`config.mk`:
```
export PLATFORM = ihp-sg13g2
export DESIGN_NAME = mc_control_fsm
export DESIGN_NICKNAME = d
export VERILOG_FILES = /design/src/rtl/mc_ctrl_pkg.sv /design/src/rtl/mc_ctrl_decode.sv /design/src/rtl/mc_control_fsm.sv
export SDC_FILE = /design/constraint.sdc
export NUM_CORES = 1
export LEC_CHECK = 0
export ABC_AREA = 0
export BUFFER_PORTS_ARGS = -buffer_cell sg13g2_buf_4
export CORE_MARGIN = 17
export CORE_UTILIZATION = 53
export CTS_CLUSTER_DIAMETER = 200
export DETAILED_ROUTE_END_ITERATION = 6
export HOLD_SLACK_MARGIN = 0.06
export PLACE_DENSITY = 0.82
export RECOVER_POWER = 50
export SYNTH_ARGS = -nofsm -noshare
export SYNTH_HDL_FRONTEND = slang
export SYNTH_HIERARCHICAL = 1
export SYNTH_SLANG_ARGS = --single-unit
```
`constraint.sdc`:
```
create_clock -name CLK -period 1.8 [get_ports CLK]
set_input_delay 0.36 -clock CLK [delete_from_list [all_inputs] [get_ports CLK]]
set_output_delay 0.36 -clock CLK [all_outputs]
set_load 0.01 [all_outputs]
```
`src/rtl/mc_ctrl_pkg.sv`:
```
// Shared definitions for the multicycle MIPS main control unit.
//   - state_t : 4-bit state encoding (also driven out on State for debug)
//   - OP_*    : opcode constants for the six supported instruction classes
//   - ALUOP_*, SRCB_*, PCSRC_* : datapath mux / ALU control codes
//   - ctrl_t  : the control word produced by the state decoder
package mc_ctrl_pkg;

    typedef enum logic [3:0] {
        S_RESET  = 4'd0,
        S_FETCH  = 4'd1,
        S_DECODE = 4'd2,
        S_MEMADR = 4'd3,
        S_MEMRD  = 4'd4,
        S_MEMWB  = 4'd5,
        S_MEMWR  = 4'd6,
        S_EXEC   = 4'd7,
        S_RWB    = 4'd8,
        S_BRANCH = 4'd9,
        S_JUMP   = 4'd10,
        S_ADDIEX = 4'd11,
        S_ADDIWB = 4'd12,
        S_HALT   = 4'd13
    } state_t;

    localparam logic [5:0] OP_RTYPE = 6'b000000;
    localparam logic [5:0] OP_LW    = 6'b100011;
    localparam logic [5:0] OP_SW    = 6'b101011;
    localparam logic [5:0] OP_BEQ   = 6'b000100;
    localparam logic [5:0] OP_J     = 6'b000010;
    localparam logic [5:0] OP_ADDI  = 6'b001000;

    localparam logic [1:0] ALUOP_ADD   = 2'b00;
    localparam logic [1:0] ALUOP_SUB   = 2'b01;
    localparam logic [1:0] ALUOP_FUNCT = 2'b10;

    localparam logic [1:0] SRCB_B       = 2'b00;
    localparam logic [1:0] SRCB_FOUR    = 2'b01;
    localparam logic [1:0] SRCB_IMM     = 2'b10;
    localparam logic [1:0] SRCB_IMM_SH2 = 2'b11;

    localparam logic [1:0] PCSRC_ALU    = 2'b00;
    localparam logic [1:0] PCSRC_ALUOUT = 2'b01;
    localparam logic [1:0] PCSRC_JUMP   = 2'b10;

    typedef struct packed {
        logic       pcwrite;
        logic       branch;
        logic       iord;
        logic       memread;
        logic       memwrite;
        logic       irwrite;
        logic       memtoreg;
        logic       regdst;
        logic       regwrite;
        logic       alusrca;
        logic [1:0] alusrcb;
        logic [1:0] aluop;
        logic [1:0] pcsource;
        logic       illegal;
    } ctrl_t;

    function automatic logic op_known(input logic [5:0] op);
        return (op == OP_RTYPE) || (op == OP_LW) || (op == OP_SW) ||
               (op == OP_BEQ)   || (op == OP_J)  || (op == OP_ADDI);
    endfunction

endpackage

```
`src/rtl/mc_ctrl_decode.sv`:
```
// Combinational state decoder: current state -> datapath control word.
// Ports:
//   state     in  4  current state code
//   op        in  6  IR opcode, used only to flag an illegal opcode in DECODE
//   mem_ready in  1  memory handshake, qualifies IR/PC loads in FETCH
//   ctrl      out    control word (all fields 0 unless set for the state)
module mc_ctrl_decode
    import mc_ctrl_pkg::*;
(
    input  logic [3:0] state,
    input  logic [5:0] op,
    input  logic       mem_ready,
    output ctrl_t      ctrl
);

    always_comb begin
        ctrl = '0;
        case (state)
            S_FETCH: begin
                ctrl.memread = 1'b1;
                ctrl.alusrcb = SRCB_FOUR;
                // IR and PC load only on the cycle the instruction word arrives.
                ctrl.irwrite = mem_ready;
                ctrl.pcwrite = mem_ready;
            end
            S_DECODE: begin
                // Precompute the branch target into ALUOut.
                ctrl.alusrcb = SRCB_IMM_SH2;
                ctrl.illegal = !op_known(op);
            end
            S_MEMADR, S_ADDIEX: begin
                ctrl.alusrca = 1'b1;
                ctrl.alusrcb = SRCB_IMM;
            end
            S_MEMRD: begin
                ctrl.memread = 1'b1;
                ctrl.iord    = 1'b1;
            end
            S_MEMWB: begin
                ctrl.regwrite = 1'b1;
                ctrl.memtoreg = 1'b1;
            end
            S_MEMWR: begin
                ctrl.memwrite = 1'b1;
                ctrl.iord     = 1'b1;
            end
            S_EXEC: begin
                ctrl.alusrca = 1'b1;
                ctrl.alusrcb = SRCB_B;
                ctrl.aluop   = ALUOP_FUNCT;
            end
            S_RWB: begin
                ctrl.regwrite = 1'b1;
                ctrl.regdst   = 1'b1;
            end
            S_BRANCH: begin
                ctrl.alusrca  = 1'b1;
                ctrl.alusrcb  = SRCB_B;
                ctrl.aluop    = ALUOP_SUB;
                ctrl.pcsource = PCSRC_ALUOUT;
                ctrl.branch   = 1'b1;
            end
            S_JUMP: begin
                ctrl.pcwrite  = 1'b1;
                ctrl.pcsource = PCSRC_JUMP;
            end
            S_ADDIWB: begin
                ctrl.regwrite = 1'b1;
            end
            default: ; // S_RESET, S_HALT and unused codes: everything 0
        endcase
    end

endmodule

```
`src/rtl/mc_control_fsm.sv`:
```
// Multicycle main control FSM for the 10-instruction MIPS core.
// Ports:
//   CLK, Rst (async active-low)      clock / reset
//   Op, Zero, Mem_Ready              opcode, ALU zero flag, memory handshake
//   PCEn .. PCSource                 datapath enables and mux selects
//   State                            current state (debug)
//   Illegal                          one-cycle pulse on an unknown opcode
//   Inst_Count                       retired-instruction counter (wraps)
module mc_control_fsm
    import mc_ctrl_pkg::*;
#(
    parameter int CNT_W        = 32,
    parameter bit ILLEGAL_HALT = 1'b0
) (
    input  logic             CLK,
    input  logic             Rst,
    input  logic [5:0]       Op,
    input  logic             Zero,
    input  logic             Mem_Ready,
    output logic             PCEn,
    output logic             IorD,
    output logic             MemRead,
    output logic             MemWrite,
    output logic             IRWrite,
    output logic             MemtoReg,
    output logic             RegDst,
    output logic             RegWrite,
    output logic             ALUSrcA,
    output logic [1:0]       ALUSrcB,
    output logic [1:0]       ALUOp,
    output logic [1:0]       PCSource,
    output logic [3:0]       State,
    output logic             Illegal,
    output logic [CNT_W-1:0] Inst_Count
);

    // Held as a plain 4-bit vector so unused codes remain representable
    // and can be steered back to S_RESET.
    logic [3:0]       state_reg, state_next;
    logic [CNT_W-1:0] count_reg, count_next;
    logic             retire;
    ctrl_t            ctrl;

    always_ff @(posedge CLK or negedge Rst) begin
        if (!Rst) begin
            state_reg <= S_RESET;
            count_reg <= '0;
        end else begin
            state_reg <= state_next;
            count_reg <= count_next;
        end
    end

    always_comb begin
        state_next = S_RESET;
        case (state_reg)
            S_RESET:  state_next = S_FETCH;
            S_FETCH:  state_next = Mem_Ready ? S_DECODE : S_FETCH;
            S_DECODE: begin
                case (Op)
                    OP_RTYPE:     state_next = S_EXEC;
                    OP_LW, OP_SW: state_next = S_MEMADR;
                    OP_BEQ:       state_next = S_BRANCH;
                    OP_J:         state_next = S_JUMP;
                    OP_ADDI:      state_next = S_ADDIEX;
                    default:      state_next = ILLEGAL_HALT ? S_HALT : S_FETCH;
                endcase
            end
            S_MEMADR: state_next = (Op == OP_SW) ? S_MEMWR : S_MEMRD;
            S_MEMRD:  state_next = Mem_Ready ? S_MEMWB : S_MEMRD;
            S_MEMWR:  state_next = Mem_Ready ? S_FETCH : S_MEMWR;
            S_EXEC:   state_next = S_RWB;
            S_ADDIEX: state_next = S_ADDIWB;
            S_MEMWB, S_RWB, S_BRANCH, S_JUMP, S_ADDIWB: state_next = S_FETCH;
            S_HALT:   state_next = S_HALT;
            default:  state_next = S_RESET;
        endcase
    end

    // An instruction retires on the edge that leaves its final state.
    always_comb begin
        retire = 1'b0;
        case (state_reg)
            S_MEMWB, S_RWB, S_BRANCH, S_JUMP, S_ADDIWB: retire = 1'b1;
            S_MEMWR: retire = Mem_Ready;
            default: retire = 1'b0;
        endcase
        count_next = count_reg;
        if (retire) begin
            count_next = count_reg + {{(CNT_W-1){1'b0}}, 1'b1};
        end
    end

    mc_ctrl_decode u_decode (
        .state     (state_reg),
        .op        (Op),
        .mem_ready (Mem_Ready),
        .ctrl      (ctrl)
    );

    assign PCEn       = ctrl.pcwrite | (ctrl.branch & Zero);
    assign IorD       = ctrl.iord;
    assign MemRead    = ctrl.memread;
    assign MemWrite   = ctrl.memwrite;
    assign IRWrite    = ctrl.irwrite;
    assign MemtoReg   = ctrl.memtoreg;
    assign RegDst     = ctrl.regdst;
    assign RegWrite   = ctrl.regwrite;
    assign ALUSrcA    = ctrl.alusrca;
    assign ALUSrcB    = ctrl.alusrcb;
    assign ALUOp      = ctrl.aluop;
    assign PCSource   = ctrl.pcsource;
    assign Illegal    = ctrl.illegal;
    assign State      = state_reg;
    assign Inst_Count = count_reg;

endmodule

```
==> run_results.csv, run 1 <==
group,metric,value,unit
clocking,path_clk_slew,0.04,ns
synth,post_synth_inst_count,211,
synth,ys_types,33,
floorplan,die_y,116.7,um
floorplan,top_level_ports,62,
sta,rsz0062_at_grt,"false",
synth,synth_area_per_cell,17.16,um^2
detailed_routing,wl_metal2,3398,um
clocking,postCtsSetupBuffers,0,
grt,track_usage,6.544,%
grt,grt_pass1_vias,1669,
synth,synth_warnings,4,
setup_path,reg2reg_setup_slack,0.43,ns
grt,antenna_found_initial,0,
detailed_routing,viasPerCell,5.541,
detailed_routing,ant_nets,0,
sta,fin_crit,1.617,ns
floorplan,placementRows,21,
placement,dp_hpwl,5056,um
min_path,hold_end,"Inst_Count[31]",
detailed_routing,firstDrtPassIters,4,
setup_path,required,1.44,ns
floorplan,initial_core_util,55.58,%
cells_and_area,drive_above_1_share,18.37,%
min_path,min_path_cells,1,
pwr,leakage,147.6,nW
detailed_routing,routedWlPerCell,21.57,um
clocking,cts_max_level,3,
min_path,hp-class,"reg -> reg",
floorplan,core,6516,um^2
sta,relSlewSlack,88.72,%
placement,port_buffers,61,
grt,grt_max_degree,9,
floorplan,die_x,116.7,um
sta,worstMarginPinSlew,0.2829,ns
detailed_routing,vias,1629,
detailed_routing,highest_layer,"Metal4",
sta,max_freq,0.6185,GHz
setup_path,endpoint_kind,"output pin",
synth,synth_top_area_share,48.70,%
clocking,insertion_delay,0.22,ns
detailed_routing,dr_wl_metal3,2864,um
floorplan,dieArea,13610,um^2
clocking,postCtsHoldBufs,0,
synth,seq_area_frac_synth,48.70,%
synth,netlist_area,3622,um^2
cells_and_area,antenna_cells,0,
synth,syn_nets,221,
cells_and_area,finish.net_count,302,
synth,synthTopCellsByArea,"dfrbpq_1, xnor2_1, xor2_1",
setup_path,crit_fanout,6,
setup_path,reg2reg_from,"Inst_Count[10]",
clocking,clockBufferDepth,2,
floorplan,tapCellCount,0,
grt,grt_pass1_wl,10200,um
clocking,cts_tree,"done",
grt,grt_remaining_overflow,0,
sta,fin_skew,0.005765,ns
setup_path,cp_data_arrival_time,1.26,ns
cells_and_area,area_growth,27.30,%
synth,synth_top_area_cell,"dfrbpq_1",
detailed_routing,drc,0,
sta,setup_violations,0,
synth,ys_ff_latch,36,
run,maxCapViolCount,0,
clocking,ctsResizeCount,0,
clocking,clockRootBuffer,"buf_4",
synth,synth_top_flop_cell,"dfrbpq_1",
setup_path,path_class,"reg -> out",
min_path,min-delay-start,"Inst_Count[31]",
sta,setup_tns,0,ns
setup_path,reg2reg_depth,5,
sta,whs,0.2778,ns
sta,drv_fanout,0,
pwr,power-per-cell-area,538.4,nW/um^2
detailed_routing,wirelength,6341,um
setup_path,r2r_end,"Inst_Count[30]",
sta,drv_slew,0,
run_status,status,"completed",
sta,hold_violations,0,
placement,gp_congestion,0.5091,
sta,min_period_over_period,89.82,%
detailed_routing,metal4_wirelength,78,um
detailed_routing,drt_iter0_markers,68,
cells_and_area,fill_cells,307,
clocking,cts-buffers-inserted,9,
clocking,clkSinkCount,36,
setup_path,cp-start-kind,"flop",
pwr,peakVddDrop,6.888,mV
registers in the layout, indices dropped and copies added (netlist names):
name	count
Inst_Count	32
State	4
worst max path at each step:
stage	from	end	slack, ns	cells after the start
floorplan	State[1]	Inst_Count[25]	0.41	7
global placement	Mem_Ready	Inst_Count[13]	0.28	8
detailed placement	Mem_Ready	Inst_Count[13]	0.24	8
CTS	State[1]	PCEn	0.17	8
global route	State[1]	PCEn	0.06	8
finish	State[0]	PCEn	0.18	7
placed cells by master (no fill, tap or decap), drive strengths merged, types with 5 or more instances in the layout:
| master | netlist | final |
|---|---|---|
| buf | 7 | 67 |
| dfrbpq | 36 | 36 |
| xnor2 | 23 | 23 |
| nor2 | 22 | 22 |
| dlygate4sd2 | 0 | 19 |
| nand2 | 17 | 17 |
| inv | 12 | 16 |
| xor2 | 12 | 12 |
| nand3 | 11 | 11 |
| o21ai | 10 | 10 |
| nor3 | 10 | 10 |
| nand2b | 9 | 9 |
| nand4 | 7 | 7 |
| a21oi | 7 | 7 |
| and2 | 5 | 5 |
per-layer routing:
| layer | up-vias | global-route usage [%] |
|---|---|---|
| Metal5 | - | 0 |
| Metal1 | 900 | - |
| Metal4 | 0 | 0 |
| Metal3 | 28 | 10.44 |
| Metal2 | 701 | 16.53 |
layout make-up:
class                   instances  area (um^2)  share of cell area (%)
flip-flops and latches         36         1764                   38.25
multi-input cells             156         1673                   36.28
repair buffers                 77        950.7                   20.62
clock buffers                   9        130.6                   2.834
inverters                      12        70.76                   1.535
clock inverters                 4        21.77                  0.4723
critical path, cell delays in order, from the launching register on:
cell and delay [ns]:
dfrbpq_1 0.24, buf_1 0.14, buf_1 0.16, nand2_2 0.12, nor3_2 0.12, or2_1 0.10, a21o_1 0.07, buf_4 0.09
cells in the mapped netlist (7+ instances only):
cell type,n
nand3_1,11
nand4_1,7
xor2_1,12
nor3_1,8
o21ai_1,10
nand2b_1,8
inv_1,11
nand2_1,16
xnor2_1,23
dfrbpq_1,36
a21oi_1,7
nor2_1,20
cells by family (layout without fill, tap and decap cells):
group / Yosys count / after routing / share of synthesized area (%)
compound gates: 22 / 22 / 6.112
xor+xnor: 35 / 35 / 14.03
buf+inv: 19 / 102 / 5.110
flops: 36 / 36 / 48.70
simple gates: 99 / 99 / 26.05
power breakdown:
group | internal (mW) | switching (mW)
registers | 1.21 | 0.0728
clock network | 0.190 | 0.178
logic | 0.424 | 0.402
total | 1.83 | 0.653
through the flow:
stage,total power [mW],cell area [um^2],setup slack (ns),instances,utilization [%]
floorplan,1.790,3622,0.4081,211,-
global placement,2.142,4509,0.2839,281,69.20
detailed placement,2.151,4509,0.2443,281,69.20
CTS,2.521,4661,0.1728,294,71.54
global route,2.620,4610,0.05894,294,70.76
finish,2.482,4610,0.1832,294,70.76
Power figures use the tool's default switching activity.
==> run 2, diff against run 1 <==
--- a/config.mk
+++ b/config.mk
@@ -8,11 +8,11 @@
 export ABC_AREA = 0
 export BUFFER_PORTS_ARGS = -buffer_cell sg13g2_buf_4
 export CORE_MARGIN = 17
-export CORE_UTILIZATION = 53
+export CORE_UTILIZATION = 44
 export CTS_CLUSTER_DIAMETER = 200
 export DETAILED_ROUTE_END_ITERATION = 6
 export HOLD_SLACK_MARGIN = 0.06
-export PLACE_DENSITY = 0.82
+export PLACE_DENSITY = 0.69
 export RECOVER_POWER = 50
 export SYNTH_ARGS = -nofsm -noshare
 export SYNTH_HDL_FRONTEND = slang
==> constraint.sdc (replaced) <==
create_clock -name CLK -period 1.5 [get_ports CLK]
set_input_delay 0.3 -clock CLK [delete_from_list [all_inputs] [get_ports CLK]]
set_output_delay 0.3 -clock CLK [all_outputs]
set_load 0.01 [all_outputs]
==> run 2 against run 1 <==
  * Non-clock buffer count increased by 4
  * First-iteration DRC count decreased by 32%
  * Total power increased by 22%
  * Register-to-register slack got worse by 0.29 ns
  * Die area increased by 14%
  * Wire length increased by 4.2%
  * Critical path type unchanged
==> run_results.csv, run 2 (synthesized netlist as in run 1, its figures left out) <==
group,metric,value,unit
grt,grt_pass1_wl,10450,um
sta,fin_skew,0.004595,ns
clocking,cts-buffers-inserted,9,
grt,grt_pass1_vias,1631,
floorplan,placementRows,23,
placement,dp_slack,0.02421,ns
grt,antenna_found_initial,0,
sta,worstMarginPinSlew,0.2508,ns
clocking,path_clk_slew,0.04,ns
placement,dp_hpwl,5241,um
min_path,hp-class,"reg -> reg",
grt,grt_remaining_overflow,0,
floorplan,top_level_ports,62,
sta,max_freq,0.7147,GHz
cells_and_area,antenna_cells,0,
detailed_routing,drt_iter0_markers,46,
sta,min_period_over_period,93.28,%
clocking,clkSinkCount,36,
grt,track_usage,5.966,%
floorplan,core,7845,um^2
clocking,clockBufferDepth,2,
detailed_routing,wirelength,6610,um
floorplan,tapCellCount,0,
grt,grt_max_degree,9,
sta,hold_violations,0,
setup_path,endpoint_kind,"output pin",
detailed_routing,drc,0,
setup_path,path_class,"reg -> out",
cells_and_area,fill_cells,433,
cells_and_area,largest_reg_flops,32,
floorplan,dieArea,15560,um^2
setup_path,cp-start-kind,"flop",
pwr,leakage,222.5,nW
clocking,cts_tree,"done",
pwr,power-per-cell-area,644.5,nW/um^2
sta,setup_ws,0.1007,ns
sta,setup_violations,0,
cells_and_area,area_growth,29.21,%
cells_and_area,final_cells,298,
detailed_routing,firstDrtPassIters,4,
sta,drv_slew,0,
placement,port_buffers,61,
placement,gp_congestion,0.4932,
sta,drv_fanout,0,
detailed_routing,ant_nets,0,
pwr,peakVddDrop,8.034,mV
pwr,p_total,3.016,mW
detailed_routing,viasPerCell,5.349,
floorplan,die_y,124.7,um
floorplan,initial_core_util,46.16,%
cells_and_area,final_cell_mix,"buf_4, dfrbpq_1, xnor2_1",
setup_path,crit_fanout,8,
run_status,status,"completed",
placement,placedCellCount,282,
floorplan,die_x,124.7,um
sta,rsz0062_at_grt,"false",
sta,setup_tns,0,ns
detailed_routing,vias,1594,
clocking,cts_max_level,3,
detailed_routing,routedWlPerCell,22.18,um
cells_and_area,finish.net_count,306,
cells_and_area,drive_above_1_share,20.81,%
clocking,clockRootBuffer,"buf_4",
sta,fin_crit,1.399,ns
run,maxCapViolCount,0,
clocking,insertion_delay,0.21,ns
setup_path,cp_data_arrival_time,1.10,ns
cells_and_area,layout_commonest_cell,"buf_4",
setup_path,required,1.20,ns
sta,relSlewSlack,90.00,%
==> run 2: repair_timing <==
item                       4_1_cts  5_1_grt
pin swaps                        0        1
gates resized for setup          2        5
hold buffers                     0        0
setup endpoints to repair        1        3
setup buffers                    0        3
==> run 2: final timing paths <==
kind	start	end	slack, ns	cells past startpoint
min in group asynchronous	Rst	Inst_Count[19]	0.41	1
hold / removal	Inst_Count[31]	Inst_Count[31]	0.27	1
max in group asynchronous	Rst	Inst_Count[28]	0.79	2
setup / recovery	State[0]	MemRead	0.10	5
setup reg to reg	State[0]	Inst_Count[20]	0.14	7
hold reg to reg	Inst_Count[31]	Inst_Count[31]	0.27	1
==> run 2: where the power goes <==
group	internal (mW)	switching, mW
registers	1.46	0.0856
clock network	0.227	0.210
logic	0.547	0.488
==> run 2: critical path: stages, from the launching register on <==
cell	delay (ns)
dfrbpq_1	0.23
buf_2	0.15
buf_1	0.18
xor2_1	0.14
and2_1	0.10
buf_4	0.09
==> run 2: per-layer routing <==
layer   global-route usage [%]  vias up  wire length (um)
Metal1                       -      916                 -
Metal2                   16.14      674              3849
Metal3                   8.684        4              2700
Metal4                       0        0                60
Metal5                       0        -                 0
==> run 2: per-stage QoR <==
step                      hold slack [ns]  utilization [%]  cell area, um^2
final                              0.2742            59.64             4679
after global placement             0.2771            57.65             4523
after floorplan                    0.2811                -             3622
after global routing               0.2957            59.64             4679
after detailed placement           0.2745            57.65             4523
after CTS                          0.2841            59.64             4679
==> run 2: cell type report <==
class	count	area [um^2]	area share, %
Sequential cell	36	1764	37.69
Multi-Input combinational cell	156	1677	35.83
Timing Repair Buffer	81	1016	21.71
Clock buffer	9	130.6	2.792
Inverter	12	70.76	1.512
Clock inverter	4	21.77	0.4653
==> run 3, diff against run 2 <==
--- a/config.mk
+++ b/config.mk
@@ -7,6 +7,7 @@
 export LEC_CHECK = 0
 export ABC_AREA = 0
 export BUFFER_PORTS_ARGS = -buffer_cell sg13g2_buf_4
+export CORE_ASPECT_RATIO = 1.75
 export CORE_MARGIN = 17
 export CORE_UTILIZATION = 44
 export CTS_CLUSTER_DIAMETER = 200
==> run 3 against run 2 <==
  * Sequential power hardly changed
  * Total power is 0.47% higher
  * Sequential share of layout area is 0.22 points higher
  * Die area is 1.6% higher
  * Clock-buffer cell count stayed put
  * Wire length is 4.8% higher
  * Flip-flop and latch count stayed put
  * Largest power group unchanged
==> run_results.csv, run 3 (synthesized netlist as in run 1, its figures left out) <==
group,metric,value,unit
clocking,postCtsSetupBuffers,0,
sta,setup_tns,0,ns
run_status,status,"completed",
setup_path,required,1.20,ns
cells_and_area,fin_area,4658,um^2
setup_path,cp_data_arrival_time,1.09,ns
cells_and_area,layout_commonest_cell,"buf_4",
pwr,leakage,230.6,nW
detailed_routing,dr_wl_metal3,2652,um
pwr,peakVddDrop,6.791,mV
pwr,switching_share,26.24,%
sta,fin_crit,1.385,ns
placement,placed_cell_area,4531,um^2
cells_and_area,largest_reg_flops,32,
grt,grt_pass1_vias,1693,
setup_path,worst-path-buf-inv,3,
detailed_routing,firstDrtPassIters,4,
grt,antenna_found_initial,0,
floorplan,top_level_ports,62,
grt,grt_max_degree,9,
detailed_routing,drc,0,
clocking,cts_tree,"done",
pwr,p_int,2.235,mW
pwr,combPwrFrac,34.4,%
setup_path,slowest_stage,"dfrbpq_1",
setup_path,crit_fanout,7,
clocking,cts_max_level,3,
sta,worstMarginPinSlew,0.2394,ns
clocking,clockBufferDepth,2,
floorplan,initial_core_util,45.34,%
sta,relSlewSlack,90.45,%
run,maxCapViolCount,0,
detailed_routing,viasPerCell,5.545,
cells_and_area,drive_above_1_share,20.54,%
cells_and_area,antenna_cells,0,
clocking,path_clk_slew,0.04,ns
sta,max_freq,0.7220,GHz
cells_and_area,final_cell_mix,"buf_4, dfrbpq_1, xnor2_1",
setup_path,reg2reg_setup_slack,0.14,ns
detailed_routing,ant_nets,0,
placement,dp_hpwl,5724,um
detailed_routing,wirelength,6929,um
min_path,hp-class,"reg -> reg",
sta,min_period_over_period,92.34,%
cells_and_area,finish.net_count,305,
placement,gp_congestion,0.5253,
placement,port_buffers,61,
clocking,insertion_delay,0.22,ns
detailed_routing,metal4_wirelength,200,um
setup_path,path_class,"reg -> out",
sta,rsz0062_at_grt,"false",
floorplan,die_x,102.6,um
grt,grt_pass1_wl,11020,um
pwr,p_seq_share,51.2,%
setup_path,endpoint_kind,"output pin",
pwr,clockPowerShare,14.4,%
setup_path,cp-start-kind,"flop",
grt,track_usage,6.492,%
cells_and_area,area_growth,28.61,%
detailed_routing,routedWlPerCell,23.33,um
grt,grt_remaining_overflow,0,
cells_and_area,fill_cells,454,
setup_path,path_cells,"buf_2 -> buf_1 -> nor2_1 -> a21oi_1 -> and2_1 -> buf_4",
floorplan,core,7987,um^2
pwr,power_switching,0.7951,mW
pwr,power-per-cell-area,650.5,nW/um^2
floorplan,tapCellCount,0,
sta,fin_skew,0.002553,ns
sta,drv_fanout,0,
detailed_routing,vias,1647,
clocking,clkSinkCount,36,
detailed_routing,wl_metal2,4075,um
clocking,cts-buffers-inserted,9,
sta,drv_slew,0,
floorplan,dieArea,15800,um^2
sta,hold_violations,0,
cells_and_area,utilization,58.31,%
detailed_routing,drt_iter0_markers,81,
clocking,clockRootBuffer,"buf_4",
setup_path,crit_family,"buffers and inverters",
floorplan,die_y,154.0,um
floorplan,placementRows,31,
setup_path,slowest_delay,0.26,ns
sta,setup_violations,0,
==> run 3: power by group through the flow <==
stage	combinational (mW)	clock, mW	sequential, mW
after floorplan	0.544	0	1.60
after global placement	1.03	0	1.56
after detailed placement	1.04	0	1.57
after CTS	1.05	0.451	1.55
after global routing	1.15	0.489	1.56
final	1.04	0.437	1.55
==> run 3: final timing paths <==
path                                start        endpoint  cells past startpoint
min in group asynchronous             Rst  Inst_Count[14]                      1
min reg2reg                Inst_Count[31]  Inst_Count[31]                      1
max in group asynchronous             Rst  Inst_Count[24]                      3
max reg2reg                      State[1]  Inst_Count[25]                      6
max                              State[1]         ALUSrcA                      6
min                        Inst_Count[31]  Inst_Count[31]                      1
==> run 3: worst register-to-register path: cells and delay by family, from the launching register on <==
kind | cells | stage delay (ns)
and+or+nand+nor | 3 | 0.54
AOI/OAI and AO/OA | 2 | 0.33
DFF | 1 | 0.26
xor gates and xnor gates | 1 | 0.11
==> run 3: layout make-up <==
cell class	instances	area (um^2)	share of cell area, %
clock buffers	9	130.6	2.805
clock inverters	4	21.77	0.4675
inverters	12	70.76	1.519
flip-flops and latches	36	1765	37.90
multi-input cells	156	1673	35.92
repair buffers	80	996.1	21.39
==> run 3: routing by layer <==
layer   global-route usage (%)  vias up  share of wire [%]
Metal5                       0        -                  0
Metal2                   18.40      710                 59
Metal3                   8.698       28                 38
Metal4                  0.2478        0                2.9
Metal1                       -      909                  -
==> run 3: through the flow <==
stage | setup slack (ns) | hold slack (ns) | instances | power, mW
2_1_floorplan | 0.1081 | 0.2811 | 211 | 2.148
3_3_place_gp | 0.06070 | 0.2792 | 284 | 2.597
3_5_place_dp | 0.05700 | 0.2839 | 284 | 2.605
4_1_cts | 0.03412 | 0.2856 | 297 | 3.055
5_1_grt | 0.001696 | 0.3018 | 297 | 3.204
6_report | 0.1149 | 0.2816 | 297 | 3.030
==> run 3: what timing repair did <==
item                       4_1_cts  5_1_grt
hold buffers                     0        0
cloned                           0        0
pin swaps                        0        1
setup endpoints to repair        1        3
gates resized for setup          2        5
